$ cat src/rtl/instruction_fetch_stage_pkg.sv
`default_nettype none
// ============================================================================
// Module      : instruction_fetch_stage_pkg
// Description : Opcodes, instruction field positions and fetch FSM encoding
//               shared by the fetch stage and its neighbours.
// Revision    : 1.0 - initial release
// ============================================================================
package instruction_fetch_stage_pkg;

    localparam logic [5:0] OP_RFORMAT = 6'b000000;
    localparam logic [5:0] OP_LW      = 6'b000001;
    localparam logic [5:0] OP_SW      = 6'b000010;
    localparam logic [5:0] OP_BEQ     = 6'b000011;

    localparam int OPCODE_MSB = 31;
    localparam int OPCODE_LSB = 26;
    localparam int PC_STEP    = 4;

    typedef logic [1:0] fetch_state_t;
    localparam fetch_state_t FETCH    = 2'd0;
    localparam fetch_state_t HOLD     = 2'd1;
    localparam fetch_state_t REDIRECT = 2'd2;

endpackage
`default_nettype wire

$ cat src/rtl/instruction_fetch_stage_if.sv
`default_nettype none
// ============================================================================
// Module      : instruction_fetch_stage_if
// Description : Instruction-memory request/ready bus between fetch and memory.
// Revision    : 1.0 - initial release
// ============================================================================
interface instruction_fetch_stage_if #(
    parameter int ADDR_W  = 16,
    parameter int INSTR_W = 32
);
    logic               imemReq;
    logic [ADDR_W-1:0]  imemAddr;
    logic               imemReady;
    logic [INSTR_W-1:0] imemData;

    modport master (
        output imemReq,
        output imemAddr,
        input  imemReady,
        input  imemData
    );

    modport slave (
        input  imemReq,
        input  imemAddr,
        output imemReady,
        output imemData
    );
endinterface
`default_nettype wire

$ cat src/rtl/instruction_fetch_stage_if_id_register.sv
`default_nettype none
// ============================================================================
// Module      : if_id_register
// Description : Pipeline register holding valid, instruction and pc+4, with
//               load / hold / flush / bubble controls.
// Revision    : 1.0 - initial release
// ============================================================================
module if_id_register #(
    parameter int ADDR_W  = 16,
    parameter int INSTR_W = 32
) (
    input  wire logic               clk,
    input  wire logic               rst,
    input  wire logic               i_load,
    input  wire logic               i_flush,
    input  wire logic               i_bubble,
    input  wire logic [INSTR_W-1:0] i_instruction,
    input  wire logic [ADDR_W-1:0]  i_pcPlus4,
    output logic                    o_valid,
    output logic [INSTR_W-1:0]      o_instruction,
    output logic [ADDR_W-1:0]       o_pcPlus4
);

    // Flush clears the instruction too; a bubble only drops valid.
    always_ff @(posedge clk) begin
        if (rst) begin
            o_valid       <= 1'b0;
            o_instruction <= '0;
            o_pcPlus4     <= '0;
        end else if (i_flush) begin
            o_valid       <= 1'b0;
            o_instruction <= '0;
        end else if (i_load) begin
            o_valid       <= 1'b1;
            o_instruction <= i_instruction;
            o_pcPlus4     <= i_pcPlus4;
        end else if (i_bubble) begin
            o_valid       <= 1'b0;
        end
    end

endmodule
`default_nettype wire

$ cat src/rtl/instruction_fetch_stage.sv
`default_nettype none
// ============================================================================
// Module      : instruction_fetch_stage
// Description : PC, fetch FSM with one-entry skid buffer and IF/ID register.
// Revision    : 1.0 - initial release
// ============================================================================
module instruction_fetch_stage
    import instruction_fetch_stage_pkg::*;
#(
    parameter int               ADDR_W   = 16,
    parameter logic [ADDR_W-1:0] RESET_PC = '0,
    parameter int               INSTR_W  = 32
) (
    input  wire logic                clk,
    input  wire logic                reset,
    input  wire logic                stall,
    input  wire logic                branchTaken,
    input  wire logic [ADDR_W-1:0]   branchTarget,
    instruction_fetch_stage_if.master imem,
    output logic                     ifIdValid,
    output logic [INSTR_W-1:0]       ifIdInstruction,
    output logic [ADDR_W-1:0]        ifIdPcPlus4,
    output logic [5:0]               opCode,
    output logic [ADDR_W-1:0]        pc
);

    fetch_state_t       r_state;
    fetch_state_t       w_stateNext;
    logic [ADDR_W-1:0]  r_pc;
    logic [ADDR_W-1:0]  w_pcNext;
    logic [ADDR_W-1:0]  w_pcPlus4;
    logic [INSTR_W-1:0] r_skidData;
    logic [ADDR_W-1:0]  r_skidPcPlus4;
    logic               w_skidCapture;
    logic               w_skidClear;
    logic               w_load;
    logic               w_flush;
    logic               w_bubble;
    logic [INSTR_W-1:0] w_loadInstr;
    logic [ADDR_W-1:0]  w_loadPcPlus4;

    assign w_pcPlus4 = r_pc + ADDR_W'(PC_STEP);

    always_ff @(posedge clk) begin
        if (reset) begin
            r_state <= FETCH;
            r_pc    <= RESET_PC;
        end else begin
            r_state <= w_stateNext;
            r_pc    <= w_pcNext;
        end
    end

    // A taken branch outranks stall and imemReady in every state.
    always_comb begin
        w_stateNext   = r_state;
        w_pcNext      = r_pc;
        w_skidCapture = 1'b0;
        w_skidClear   = 1'b0;
        w_load        = 1'b0;
        w_flush       = 1'b0;
        w_bubble      = 1'b0;
        w_loadInstr   = imem.imemData;
        w_loadPcPlus4 = w_pcPlus4;
        if (branchTaken) begin
            w_pcNext    = branchTarget & ~ADDR_W'(3);
            w_flush     = 1'b1;
            w_skidClear = 1'b1;
            w_stateNext = REDIRECT;
        end else begin
            case (r_state)
                FETCH: begin
                    if (imem.imemReady && !stall) begin
                        w_load   = 1'b1;
                        w_pcNext = w_pcPlus4;
                    end else if (imem.imemReady) begin
                        w_skidCapture = 1'b1;
                        w_stateNext   = HOLD;
                    end else if (!stall) begin
                        w_bubble = 1'b1;
                    end
                end
                HOLD: begin
                    if (!stall) begin
                        w_load        = 1'b1;
                        w_loadInstr   = r_skidData;
                        w_loadPcPlus4 = r_skidPcPlus4;
                        w_pcNext      = w_pcPlus4;
                        w_skidClear   = 1'b1;
                        w_stateNext   = FETCH;
                    end
                end
                REDIRECT: begin
                    w_bubble    = 1'b1;
                    w_stateNext = FETCH;
                end
                default: begin
                    w_stateNext = FETCH;
                end
            endcase
        end
    end

    always_ff @(posedge clk) begin
        if (reset || w_skidClear) begin
            r_skidData    <= '0;
            r_skidPcPlus4 <= '0;
        end else if (w_skidCapture) begin
            r_skidData    <= imem.imemData;
            r_skidPcPlus4 <= w_pcPlus4;
        end
    end

    if_id_register #(
        .ADDR_W  (ADDR_W),
        .INSTR_W (INSTR_W)
    ) u_if_id_register (
        .clk           (clk),
        .rst           (reset),
        .i_load        (w_load),
        .i_flush       (w_flush),
        .i_bubble      (w_bubble),
        .i_instruction (w_loadInstr),
        .i_pcPlus4     (w_loadPcPlus4),
        .o_valid       (ifIdValid),
        .o_instruction (ifIdInstruction),
        .o_pcPlus4     (ifIdPcPlus4)
    );

    assign imem.imemReq  = (r_state == FETCH) && !reset;
    assign imem.imemAddr = r_pc;
    assign pc            = r_pc;
    assign opCode        = ifIdInstruction[OPCODE_MSB:OPCODE_LSB];

endmodule
`default_nettype wire

$ cat src/flat_wrapper.sv
// flat-port wrapper written by rule: the top's interface ports become plain ports
module instruction_fetch_stage_flat import instruction_fetch_stage_pkg::*;
#(
    parameter int               ADDR_W   = 16,
    parameter logic [ADDR_W-1:0] RESET_PC = '0,
    parameter int               INSTR_W  = 32
)
  (clk, reset, stall, branchTaken, branchTarget, ifIdValid, ifIdInstruction, ifIdPcPlus4, opCode, pc, imem_imemReq, imem_imemAddr, imem_imemReady, imem_imemData);
  instruction_fetch_stage_if #(.ADDR_W(ADDR_W), .INSTR_W(INSTR_W)) imem_i ();
  input  wire logic clk;
  input  wire logic reset;
  input  wire logic stall;
  input  wire logic branchTaken;
  input  wire logic [ADDR_W-1:0] branchTarget;
  output logic ifIdValid;
  output logic [INSTR_W-1:0] ifIdInstruction;
  output logic [ADDR_W-1:0] ifIdPcPlus4;
  output logic [5:0] opCode;
  output logic [ADDR_W-1:0] pc;
  output wire logic [$bits(imem_i.imemReq)-1:0] imem_imemReq;
  output wire logic [$bits(imem_i.imemAddr)-1:0] imem_imemAddr;
  input wire logic [$bits(imem_i.imemReady)-1:0] imem_imemReady;
  input wire logic [$bits(imem_i.imemData)-1:0] imem_imemData;
  assign imem_imemReq = imem_i.imemReq;
  assign imem_imemAddr = imem_i.imemAddr;
  assign imem_i.imemReady = imem_imemReady;
  assign imem_i.imemData = imem_imemData;
  instruction_fetch_stage #(.ADDR_W(ADDR_W), .RESET_PC(RESET_PC), .INSTR_W(INSTR_W)) u_core (.clk(clk), .reset(reset), .stall(stall), .branchTaken(branchTaken), .branchTarget(branchTarget), .imem(imem_i), .ifIdValid(ifIdValid), .ifIdInstruction(ifIdInstruction), .ifIdPcPlus4(ifIdPcPlus4), .opCode(opCode), .pc(pc));
endmodule
$ cat config.mk
export PLATFORM = ihp-sg13g2
export DESIGN_NAME = instruction_fetch_stage_flat
export DESIGN_NICKNAME = d
export VERILOG_FILES = /design/src/rtl/instruction_fetch_stage_pkg.sv /design/src/rtl/instruction_fetch_stage_if.sv /design/src/rtl/instruction_fetch_stage_if_id_register.sv /design/src/rtl/instruction_fetch_stage.sv /design/src/flat_wrapper.sv
export SDC_FILE = /design/constraint.sdc
export NUM_CORES = 1
export LEC_CHECK = 0
export BUFFER_PORTS_ARGS = -buffer_cell sg13g2_buf_2
export CORE_UTILIZATION = 43
export DETAILED_ROUTE_END_ITERATION = 16
export GPL_ROUTABILITY_DRIVEN = 0
export PLACE_DENSITY_LB_ADDON = 0.12
export SYNTH_ARGS = -nofsm -noshare
export SYNTH_HDL_FRONTEND = slang
export SYNTH_SLANG_ARGS = --single-unit
$ cat constraint.sdc
create_clock -name clk -period 1.25 [get_ports clk]
set_clock_uncertainty 0.1 [all_clocks]
set_input_delay 0.125 -clock clk [delete_from_list [all_inputs] [get_ports clk]]
set_output_delay 0.125 -clock clk [all_outputs]
set_load 0.02 [all_outputs]
==> out/metrics.cfg, run 1 <==
[worst_setup_path]
r2r_slack_ns = 0.03
start_kind = flip-flop
worst-path-max-fanout = 4
critical_path_class = flip-flop to flip-flop
critPathArrivalTime_ns = 1.30
path_cells = nand3_1 -> nor3_2 -> xnor2_1 -> a221oi_1 -> a21o_1
crit_path_end_kind = flip-flop
slowest_delay_ns = 0.23
worstPathRequired_ns = 1.33
critPathSlowestCell = a221oi_1

[global_route]
antenna_found_initial = 0
grt_max_degree = 17
grt.total_usage = 0.08368
grt_pass1_wl_mm = 35.26
grt_pass1_vias = 5536
grt_overflow = 0

[place]
place_inst = 948
portBuffers = 132
dp_hpwl_mm = 17.42
placed_cell_area_um2 = 12620

[power_and_ir_drop]
p_clk_frac = 0.355
pwr-share-comb = 0.081
power.net_switching_mw = 1.447
vdd_drop_max_mv = 5.966
power_leakage_nw = 647.0
switching_share = 0.1681
power.density_nw_per_um2 = 591.2
power_frac_seq = 0.564
p_int_mw = 7.162

[yosys]
synth-seq-cells = 109
yosys_warnings = 1
synth.avg_cell_area_um2 = 15.47
syn_area_um2 = 10470
post_synth_num_cell_types = 31
ys_seq_area_frac = 0.5098
netlist_instances = 677

[route]
wl_per_cell_um = 21.51
drc = 0
wirelength_metal2_mm = 12.22
wl_mm = 22.50
final_antenna_net_count = 0
route.metal4.wl_um = 802
avgViaCountPerCell = 5.079
wl_metal3_mm = 9.456
top_layer_used = Metal5
num_vias = 5313
drtIter0Drc = 271
drt-pass1-iter-count = 4

[final_layout]
final_core_util = 0.6194
num_antenna_cells = 0
finalNonFillerCells = 1046
mostFrequentLayoutCell = buf_2
area_delta_synth_final_pct = 39.04
final_cell_mix = buf_2, tiehi, nand2_1
nNetsFinal = 1086
design_area_um2 = 14560
layout-drive-gt1-share = 0.2228

[clock_tree]
cts_buffer_depth = 2
cts_tree = built
h-tree-depth = 4
worstSkewPairLatency_ns = 0.30
clkSinkCount = 109
clkTransAtPathRegs_ns = 0.03
cts_inserted_buffers = 17
cts-root-buf = buf_8

[sta]
drv_fanout = 1
slew_viol_final = 0
rsz0062_at_grt = yes
post-route-period-util = 0.9761
relSlewSlack = 0.9077
setup-tns-final_ns = 0
fin_crit_ns = 1.220
worstMarginPinSlew_ns = 0.2314
clock.fmax_mhz = 819.6
hold_viol = 0
timing.hold.ws_ns = 0.02506
finalSetupViolCount = 0

[die]
dieArea_um2 = 36510
start_util = 0.4454
chipHeight_um = 191.1
dieWidth_um = 191.1
ios = 141
rows = 40
core_um2 = 23510
n_tap_cell = 0

[outcome]
violations = fanout limit
outcome = finished with violations

[worst_hold_path]
hold_path.class = input port to flip-flop

[job]
maxCapViolations = 0

==> Yosys cell counts <==
cell,instances,area [um^2]
a21o_1,4,50.80
a21oi_1,91,825.6
a221oi_1,38,551.6
and2_1,4,36.29
and3_1,1,12.70
buf_1,45,326.6
buf_2,17,154.2
buf_4,9,130.6
buf_8,8,188.7
dfrbpq_1,109,5340
inv_1,78,424.6
mux2_1,5,90.72
nand2_1,108,783.8
nand2_2,2,21.77
nand2b_1,1,9.072
nand3_1,5,45.36
nand4_1,4,43.55
nor2_1,68,493.5
nor2_2,3,32.66
nor2b_1,1,9.072
nor3_1,15,136.1
nor3_2,3,48.99
nor4_1,6,65.32
nor4_2,3,65.32
o21ai_1,18,163.3
or2_1,2,18.14
or4_1,1,14.52
tiehi,1,7.258
tielo,1,7.258
xnor2_1,20,290.3
xor2_1,6,87.09
==> power by group through the flow <==
stage               sequential [mW]  clock [mW]  combinational (mW)
finish                         4.86        3.06               0.696
detailed placement             4.90           0               0.575
CTS                            4.85        3.13               0.673
global route                   4.86        3.27               0.772
floorplan                      4.93           0               0.331
global placement               4.90           0               0.570
==> through the flow <==
step | total power [mW] | worst slack, ns
2_1_floorplan | 5.259 | 0.01870
3_3_place_gp | 5.466 | -0.001603
3_5_place_dp | 5.474 | -0.08298
4_1_cts | 8.658 | 0.005194
5_1_grt | 8.901 | -0.05847
6_report | 8.610 | 0.02989
==> metal layers <==
layer	GRT usage	vias to the layer above
Metal5	0	-
Metal4	0	3
Metal3	0.1282	122
Metal2	0.2158	2296
Metal1	-	2892
==> layout make-up <==
cell class / count / area (um^2)
Multi-Input combinational cell: 409 / 3966
Inverter: 78 / 426.4
Fill cell: 1261 / 8950
Clock inverter: 3 / 16.33
Timing Repair Buffer: 303 / 3130
Sequential cell: 109 / 5354
Tie cell: 115 / 834.6
Clock buffer: 29 / 836.4
==> what timing repair did <==
item / 4_1_cts / 5_1_grt
cloned: 0 / 0
hold buffers: 49 / 0
setup endpoints to repair: 48 / 87
endpoints found under the hold margin: 80 / 0
setup buffers: 4 / 15
gates resized for setup: 4 / 42
pin swaps: 3 / 24
==> sequential cells by signal (all words and copies together) (netlist names) <==
signal / flops
u_core.imem.imemAddr: 14
u_core.r_skidData: 32
u_core.r_skidPcPlus4: 14
u_core.r_state: 2
u_core.u_if_id_register.o_instruction: 32
u_core.u_if_id_register.o_pcPlus4: 14
u_core.u_if_id_register.o_valid: 1
==> cell families after synthesis <==
| kind of cell | share of synthesized area |
|---|---|
| compound gates | 0.1519 |
| mux | 0.008661 |
| buf+inv | 0.1169 |
| other cells | 0.001386 |
| simple gates | 0.1753 |
| xor+xnor | 0.03603 |
| flops | 0.5098 |
==> worst max-delay path, delay by kind of cell, from the launching register on <==
family                    cells  cell delay [ns]
AOI/OAI and AO/OA             2             0.35
xor gates and xnor gates      1             0.14
DFF                           1             0.19
and+or+nand+nor               2             0.33
==> final timing paths <==
path | startpoint | endpoint | cells after the start
max reg2reg | u_core.imem.imemAddr[2] | u_core.u_if_id_register.o_pcPlus4[9] | 5
min | stall | u_core.r_state[0] | 3
min reg2reg | u_core.u_if_id_register.o_pcPlus4[15] | u_core.u_if_id_register.o_pcPlus4[15] | 2
max | u_core.imem.imemAddr[2] | u_core.u_if_id_register.o_pcPlus4[9] | 5
No activity file was read; power rests on OpenSTA's default activity.
==> run 2, diff against run 1 <==
Settings changed: BUFFER_PORTS_ARGS -buffer_cell sg13g2_buf_2 to -buffer_cell sg13g2_buf_1.
==> run 2 against run 1 <==
  * The flow still finishes with violations (fanout limit)
  * Die area is the same
  * Final cell count is 1.1% lower
  * Total power shrank 0.24%
  * Maximum frequency fell by 0.94%
  * Worst hold slack better by 0.026 ns
  * First-iteration DRC count shrank 15%
  * Core utilization decreased by 1.5 points
  * Non-clock buffer count shrank 11
  * Critical endpoint is now u_core.u_if_id_register.o_pcPlus4[14]
  * Largest power group unchanged
==> out/metrics.cfg, run 2 (synthesis gave the netlist of run 1 again) <==
[sta]
hold_viol = 0  ; unchanged
rsz0062_at_grt = yes  ; unchanged
worstMarginPinSlew_ns = 0.2524  ; was 0.2314 ns
drv_fanout = 1  ; unchanged
clock.fmax_mhz = 811.9  ; was 819.6 MHz
post-route-period-util = 0.9853  ; was 0.9761
relSlewSlack = 0.8993  ; was 0.9077
slew_viol_final = 0  ; unchanged
fin_crit_ns = 1.232  ; was 1.220 ns
finalSetupViolCount = 0  ; unchanged

[final_layout]
regArea_um2 = 5352  ; was 5354 um^2
area_delta_synth_final_pct = 35.67  ; was 39.04%
layout-drive-gt1-share = 0.08696  ; was 0.2228
mostFrequentLayoutCell = buf_1  ; was buf_2
reg_top3 = u_core.r_skidData (32), u_core.u_if_id_register.o_instruction (32)  ; unchanged
num_antenna_cells = 0  ; unchanged
multi_input_area_um2 = 3935  ; was 3966 um^2
final_core_util = 0.6043  ; was 0.6194
final_cell_mix = buf_1, tiehi, nand2_1  ; was buf_2, tiehi, nand2_1
nFillCells = 1270  ; was 1261
finalNonFillerCells = 1035  ; was 1046
nNetsFinal = 1075  ; was 1086

[power_and_ir_drop]
power_leakage_nw = 660.6  ; was 647.0 nW
report.power.total_mw = 8.589  ; was 8.610 mW
vdd_drop_max_mv = 16.21  ; was 5.966 mV
power.net_switching_mw = 1.455  ; was 1.447 mW
power.density_nw_per_um2 = 604.4  ; was 591.2 nW/um^2
pwr-share-comb = 0.078  ; was 0.081
p_clk_frac = 0.357  ; was 0.355
p_int_mw = 7.134  ; was 7.162 mW
power_frac_seq = 0.565  ; was 0.564
switching_share = 0.1694  ; was 0.1681

[route]
route.metal4.wl_um = 449  ; was 802 um
wl_mm = 22.23  ; was 22.50 mm
drtIter0Drc = 231  ; was 271
top_layer_used = Metal4  ; was Metal5
final_antenna_net_count = 0  ; unchanged
wl_metal3_mm = 9.588  ; was 9.456 mm
drt-pass1-iter-count = 4  ; unchanged
num_vias = 5229  ; was 5313
avgViaCountPerCell = 5.052  ; was 5.079
drc = 0  ; unchanged
wirelength_metal2_mm = 12.19  ; was 12.22 mm
wl_per_cell_um = 21.47  ; was 21.51 um

[worst_setup_path]
crit_path_end_kind = flip-flop  ; unchanged
path_cells = nand4_1 -> buf_4 -> nor3_1 -> xnor2_1 -> a221oi_1 -> a21o_1  ; was nand3_1 -> nor3_2 -> xnor2_1 -> a221oi_1 -> a21o_1
start_kind = flip-flop  ; unchanged
critical_path_class = flip-flop to flip-flop  ; unchanged
critPathBufInv = 1  ; was 0
critPathSlowestCell = dfrbpq_2  ; was a221oi_1
critPathArrivalTime_ns = 1.31  ; was 1.30 ns
path_delay_family = compound AO/OA/AOI/OAI gates  ; unchanged
worstPathRequired_ns = 1.33  ; about the same
slowest_delay_ns = 0.19  ; was 0.23 ns
worst-path-max-fanout = 7  ; was 4

[job]
maxCapViolations = 0  ; unchanged

[global_route]
antenna_found_initial = 0  ; unchanged
grt_pass1_vias = 5430  ; was 5536
grt_overflow = 0  ; unchanged
grt_max_degree = 17  ; unchanged
grt_pass1_wl_mm = 35.01  ; was 35.26 mm
grt.total_usage = 0.08317  ; was 0.08368

[die]
start_util = 0.4454  ; unchanged
rows = 40  ; unchanged
dieArea_um2 = 36510  ; unchanged
dieWidth_um = 191.1  ; unchanged
chipHeight_um = 191.1  ; unchanged
core_um2 = 23510  ; unchanged
ios = 141  ; unchanged
n_tap_cell = 0  ; unchanged

[worst_hold_path]
hold_path.class = input port to flip-flop  ; unchanged

[clock_tree]
cts_inserted_buffers = 17  ; unchanged
worstSkewPairLatency_ns = 0.30  ; about the same
clkTransAtPathRegs_ns = 0.03  ; about the same
cts_buffer_depth = 2  ; unchanged
cts-root-buf = buf_8  ; unchanged
clkSinkCount = 109  ; unchanged
cts_tree = built  ; unchanged
h-tree-depth = 4  ; unchanged

[outcome]
violations = fanout limit  ; unchanged
outcome = finished with violations  ; unchanged

[place]
dp_hpwl_mm = 17.55  ; was 17.42 mm
portBuffers = 132  ; unchanged
place_inst = 949  ; was 948

[run 2: cell count changes in the layout (fill, tap and decap cells not counted), moves of 2 or more]
cell / delta
nor2_1: +2
nor3_1: +2
buf_2: -136
buf_8: +2
dlygate4sd3_1: -2
nor3_2: -2
nor2_2: -2
buf_1: +126
[run 2: path summary, 6_finish.rpt]
check / start / to / slack (ns) / cells after the start
worst max-delay path: u_core.imem.imemAddr[5] / u_core.u_if_id_register.o_pcPlus4[14] / 0.02 / 6
worst min-delay path: branchTaken / u_core.imem.imemAddr[10] / 0.05 / 4
worst max register to register: u_core.imem.imemAddr[5] / u_core.u_if_id_register.o_pcPlus4[14] / 0.02 / 6
worst min register to register: u_core.u_if_id_register.o_pcPlus4[15] / u_core.u_if_id_register.o_pcPlus4[15] / 0.18 / 2
[run 2: per-layer routing]
layer   global-route usage  vias up
Metal5                   0        -
Metal4                   0        0
Metal3              0.1257       84
Metal2              0.2168     2268
Metal1                   -     2877
[run 2: final cells by class]
class / count / area share
multi-input cells: 409 / 0.2769
inverters: 78 / 0.02988
tie cells: 115 / 0.05873
repair buffers: 292 / 0.1978
clock buffers: 29 / 0.05886
flip-flops and latches: 109 / 0.3767
clock inverters: 3 / 0.001149
[run 2: worst min-delay path: cells and delay by family]
| family | cells | cell delay (ns) |
|---|---|---|
| AOI/OAI and AO/OA | 1 | 0.06 |
| buffers and inverters | 2 | 0.18 |
| and+or+nand+nor | 1 | 0.04 |
[run 2: stage by stage]
stage                     hold slack, ns  TNS, ns  cell area, um^2  setup slack [ns]
after global placement            0.1767        0            12430           0.02666
after CTS                        0.04434        0            14070          0.005085
after global routing             0.05199  -0.2518            14210          -0.05918
final                            0.05067        0            14210           0.01837
after detailed placement          0.1785  -0.2389            12440          -0.04941
after floorplan                   0.1308        0            11310           0.01870
[run 2: repair_timing]
item / CTS / global route
pin swaps: 3 / 12
endpoints found under the hold margin: 77 / 0
resized for setup: 0 / 28
setup buffers: 2 / 5
endpoints found under the setup margin: 8 / 80
hold buffers: 47 / 0
[run 2: power by group through the flow]
| stage | Combinational [mW] | Clock (mW) | Sequential, mW |
|---|---|---|---|
| floorplan | 0.331 | 0 | 4.93 |
| global placement | 0.549 | 0 | 4.90 |
| detailed placement | 0.554 | 0 | 4.90 |
| CTS | 0.650 | 3.13 | 4.85 |
| global route | 0.745 | 3.27 | 4.86 |
| finish | 0.668 | 3.07 | 4.85 |
==> run 3, diff against run 2 <==
Settings changed: CORE_MARGIN from default to 17, PLACE_DENSITY from default to 0.62, PLACE_DENSITY_LB_ADDON 0.12 to default, SLEW_MARGIN from default to 20.
==> run 3 against run 2 <==
  * The run ends with fanout limit, setup timing unresolved
  * Combinational power up 2%
  * Sequential share of layout area down 0.50 points
  * Worst hold slack better by 0.0020 ns
  * Count of clock-buffer cells in the layout unchanged
  * Register-to-register slack worse by 0.07 ns
  * Final area up 1.3%
  * Non-clock buffer count up 13
  * Total power about the same
  * Via count up 0.73%
  * Largest cell class unchanged
==> out/metrics.cfg, run 3 (synthesis gave the netlist of run 1 again) <==
[final_layout]
num_antenna_cells = 0  ; unchanged
area_delta_synth_final_pct = 37.48  ; was 35.67%
design_area_um2 = 14400  ; was 14210 um^2
reg_top3 = u_core.r_skidData (32), u_core.u_if_id_register.o_instruction (32)  ; unchanged
mostFrequentLayoutCell = buf_1  ; unchanged
layout-drive-gt1-share = 0.09828  ; was 0.08696
final_cell_mix = buf_1, tiehi, nand2_1  ; unchanged
nFillCells = 1246  ; was 1270
nNetsFinal = 1088  ; was 1075

[worst_hold_path]
min_from = stall  ; was branchTaken
hold_path.class = input port to flip-flop  ; unchanged

[clock_tree]
cts_tree = built  ; unchanged
h-tree-depth = 4  ; unchanged
clkSinkCount = 109  ; unchanged
cts-root-buf = buf_8  ; unchanged
worstSkewPairLatency_ns = 0.30  ; about the same
cts_buffer_depth = 2  ; unchanged
cts_inserted_buffers = 17  ; unchanged
clkTransAtPathRegs_ns = 0.03  ; about the same

[worst_setup_path]
path_cells = nand4_1 -> buf_4 -> buf_2 -> nor4_2 -> buf_2 -> nand3_1 -> xor2_1 -> a21oi_1  ; was nand4_1 -> buf_4 -> nor3_1 -> xnor2_1 -> a221oi_1 -> a21o_1
critPathArrivalTime_ns = 1.38  ; was 1.31 ns
start_kind = flip-flop  ; unchanged
crit_path_end_kind = flip-flop  ; unchanged
critical_path_class = flip-flop to flip-flop  ; unchanged
critPathBufInv = 3  ; was 1
crit_start = u_core.imem.imemAddr[2]  ; was u_core.imem.imemAddr[5]
critPathSlowestCell = dfrbpq_2  ; unchanged
path_delay_family = buffers and inverters  ; was compound AO/OA/AOI/OAI gates
worst-path-max-fanout = 5  ; was 7
crit_top_cell = buf_2
timing.rr.start = u_core.imem.imemAddr[2]  ; was u_core.imem.imemAddr[5]
slowest_delay_ns = 0.18  ; was 0.19 ns
worstPathRequired_ns = 1.33  ; about the same

[route]
wl_metal3_mm = 9.741  ; was 9.588 mm
wirelength_metal2_mm = 12.75  ; was 12.19 mm
wl_mm = 22.76  ; was 22.23 mm
avgViaCountPerCell = 5.026  ; was 5.052
top_layer_used = Metal4  ; unchanged
drt-pass1-iter-count = 4  ; unchanged
drc = 0  ; unchanged
route.metal4.wl_um = 271  ; was 449 um
drtIter0Drc = 198  ; was 231
final_antenna_net_count = 0  ; unchanged
wl_per_cell_um = 21.72  ; was 21.47 um
num_vias = 5267  ; was 5229

[power_and_ir_drop]
power.density_nw_per_um2 = 596.6  ; was 604.4 nW/um^2
report.power.total_mw = 8.592  ; was 8.589 mW
vdd_drop_max_mv = 15.43  ; was 16.21 mV
power_leakage_nw = 648.8  ; was 660.6 nW

[sta]
drv_fanout = 1  ; unchanged
clock.fmax_mhz = 771.2  ; was 811.9 MHz
fin_crit_ns = 1.297  ; was 1.232 ns
worstMarginPinSlew_ns = 0.2498  ; was 0.2524 ns
finalSetupViolCount = 13  ; was 0
rsz0062_at_grt = yes  ; unchanged
timing.hold.ws_ns = 0.05269  ; was 0.05067 ns
setup_slack_ns = -0.04665  ; was 0.01837 ns
post-route-period-util = 1.037  ; was 0.9853
relSlewSlack = 0.9004  ; was 0.8993
slew_viol_final = 0  ; unchanged
hold_viol = 0  ; unchanged

[global_route]
grt_overflow = 0  ; unchanged
grt_pass1_vias = 5520  ; was 5430
grt.total_usage = 0.08583  ; was 0.08317
antenna_found_initial = 0  ; unchanged
grt_pass1_wl_mm = 35.94  ; was 35.01 mm
grt_max_degree = 17  ; unchanged

[die]
dieWidth_um = 190.1  ; was 191.1 um
start_util = 0.4454  ; unchanged
dieArea_um2 = 36130  ; was 36510 um^2
rows = 40  ; unchanged
chipHeight_um = 190.1  ; was 191.1 um
n_tap_cell = 0  ; unchanged
ios = 141  ; unchanged
core_um2 = 23510  ; unchanged

[outcome]
violations = fanout limit, setup timing  ; was fanout limit
outcome = finished with violations  ; unchanged

[place]
portBuffers = 132  ; unchanged
placed_cell_area_um2 = 12390  ; was 12440 um^2
dp_hpwl_mm = 17.60  ; was 17.55 mm

[job]
maxCapViolations = 0  ; unchanged

==> run 3: layout make-up <==
type / instances / area (um^2) / share of cell area
Multi-Input combinational cell: 409 / 3992 / 0.2772
Tie cell: 115 / 834.6 / 0.05796
Clock inverter: 3 / 16.33 / 0.001134
Inverter: 78 / 424.6 / 0.02948
Clock buffer: 29 / 836.4 / 0.05808
Sequential cell: 109 / 5352 / 0.3717
Timing Repair Buffer: 305 / 2945 / 0.2045
==> run 3: through the flow <==
step	std cells	setup TNS [ns]	setup slack, ns	utilization
floorplan	790	0	0.01870	-
global placement	942	-0.1213	-0.04096	0.5271
detailed placement	942	-0.5720	-0.08131	0.5271
CTS	1033	-0.1387	-0.02918	0.6017
global route	1048	-1.619	-0.1184	0.6124
finish	1048	-0.2603	-0.04665	0.6124
==> run 3: power by group <==
| group | switching, mW | internal (mW) |
|---|---|---|
| clock | 1.03 | 2.03 |
| sequential | 0.0312 | 4.82 |
| combinational | 0.395 | 0.283 |
==> run 3: layer usage <==
metal | vias to the layer above | global-route usage
Metal2 | 2298 | 0.2166
Metal3 | 66 | 0.1357
Metal5 | - | 0
Metal4 | 0 | 0
Metal1 | 2903 | -
==> run 3: path summary, 6_finish.rpt <==
check | to | slack, ns | cells after the start
worst max register to register | u_core.imem.imemAddr[15] | -0.05 | 8
worst min-delay path | u_core.r_state[0] | 0.05 | 3
worst min register to register | u_core.u_if_id_register.o_pcPlus4[5] | 0.19 | 2
worst max-delay path | u_core.imem.imemAddr[15] | -0.05 | 8
==> run 3: worst reg2reg max path, stage delays in order, from the launching register on <==
cell and delay, ns:
dfrbpq_2 0.18, nand4_1 0.18, buf_4 0.14, buf_2 0.08, nor4_2 0.08, buf_2 0.13
nand3_1 0.09, xor2_1 0.12, a21oi_1 0.07
==> run 3: what timing repair did <==
item | 4_1_cts | 5_1_grt
hold buffers | 47 | 0
endpoints found under the setup margin | 31 | 93
pin swaps | 17 | 27
hold endpoints to repair | 73 | 0
gates cloned | 0 | 0
setup buffers | 12 | 16
gates resized for setup | 7 | 34
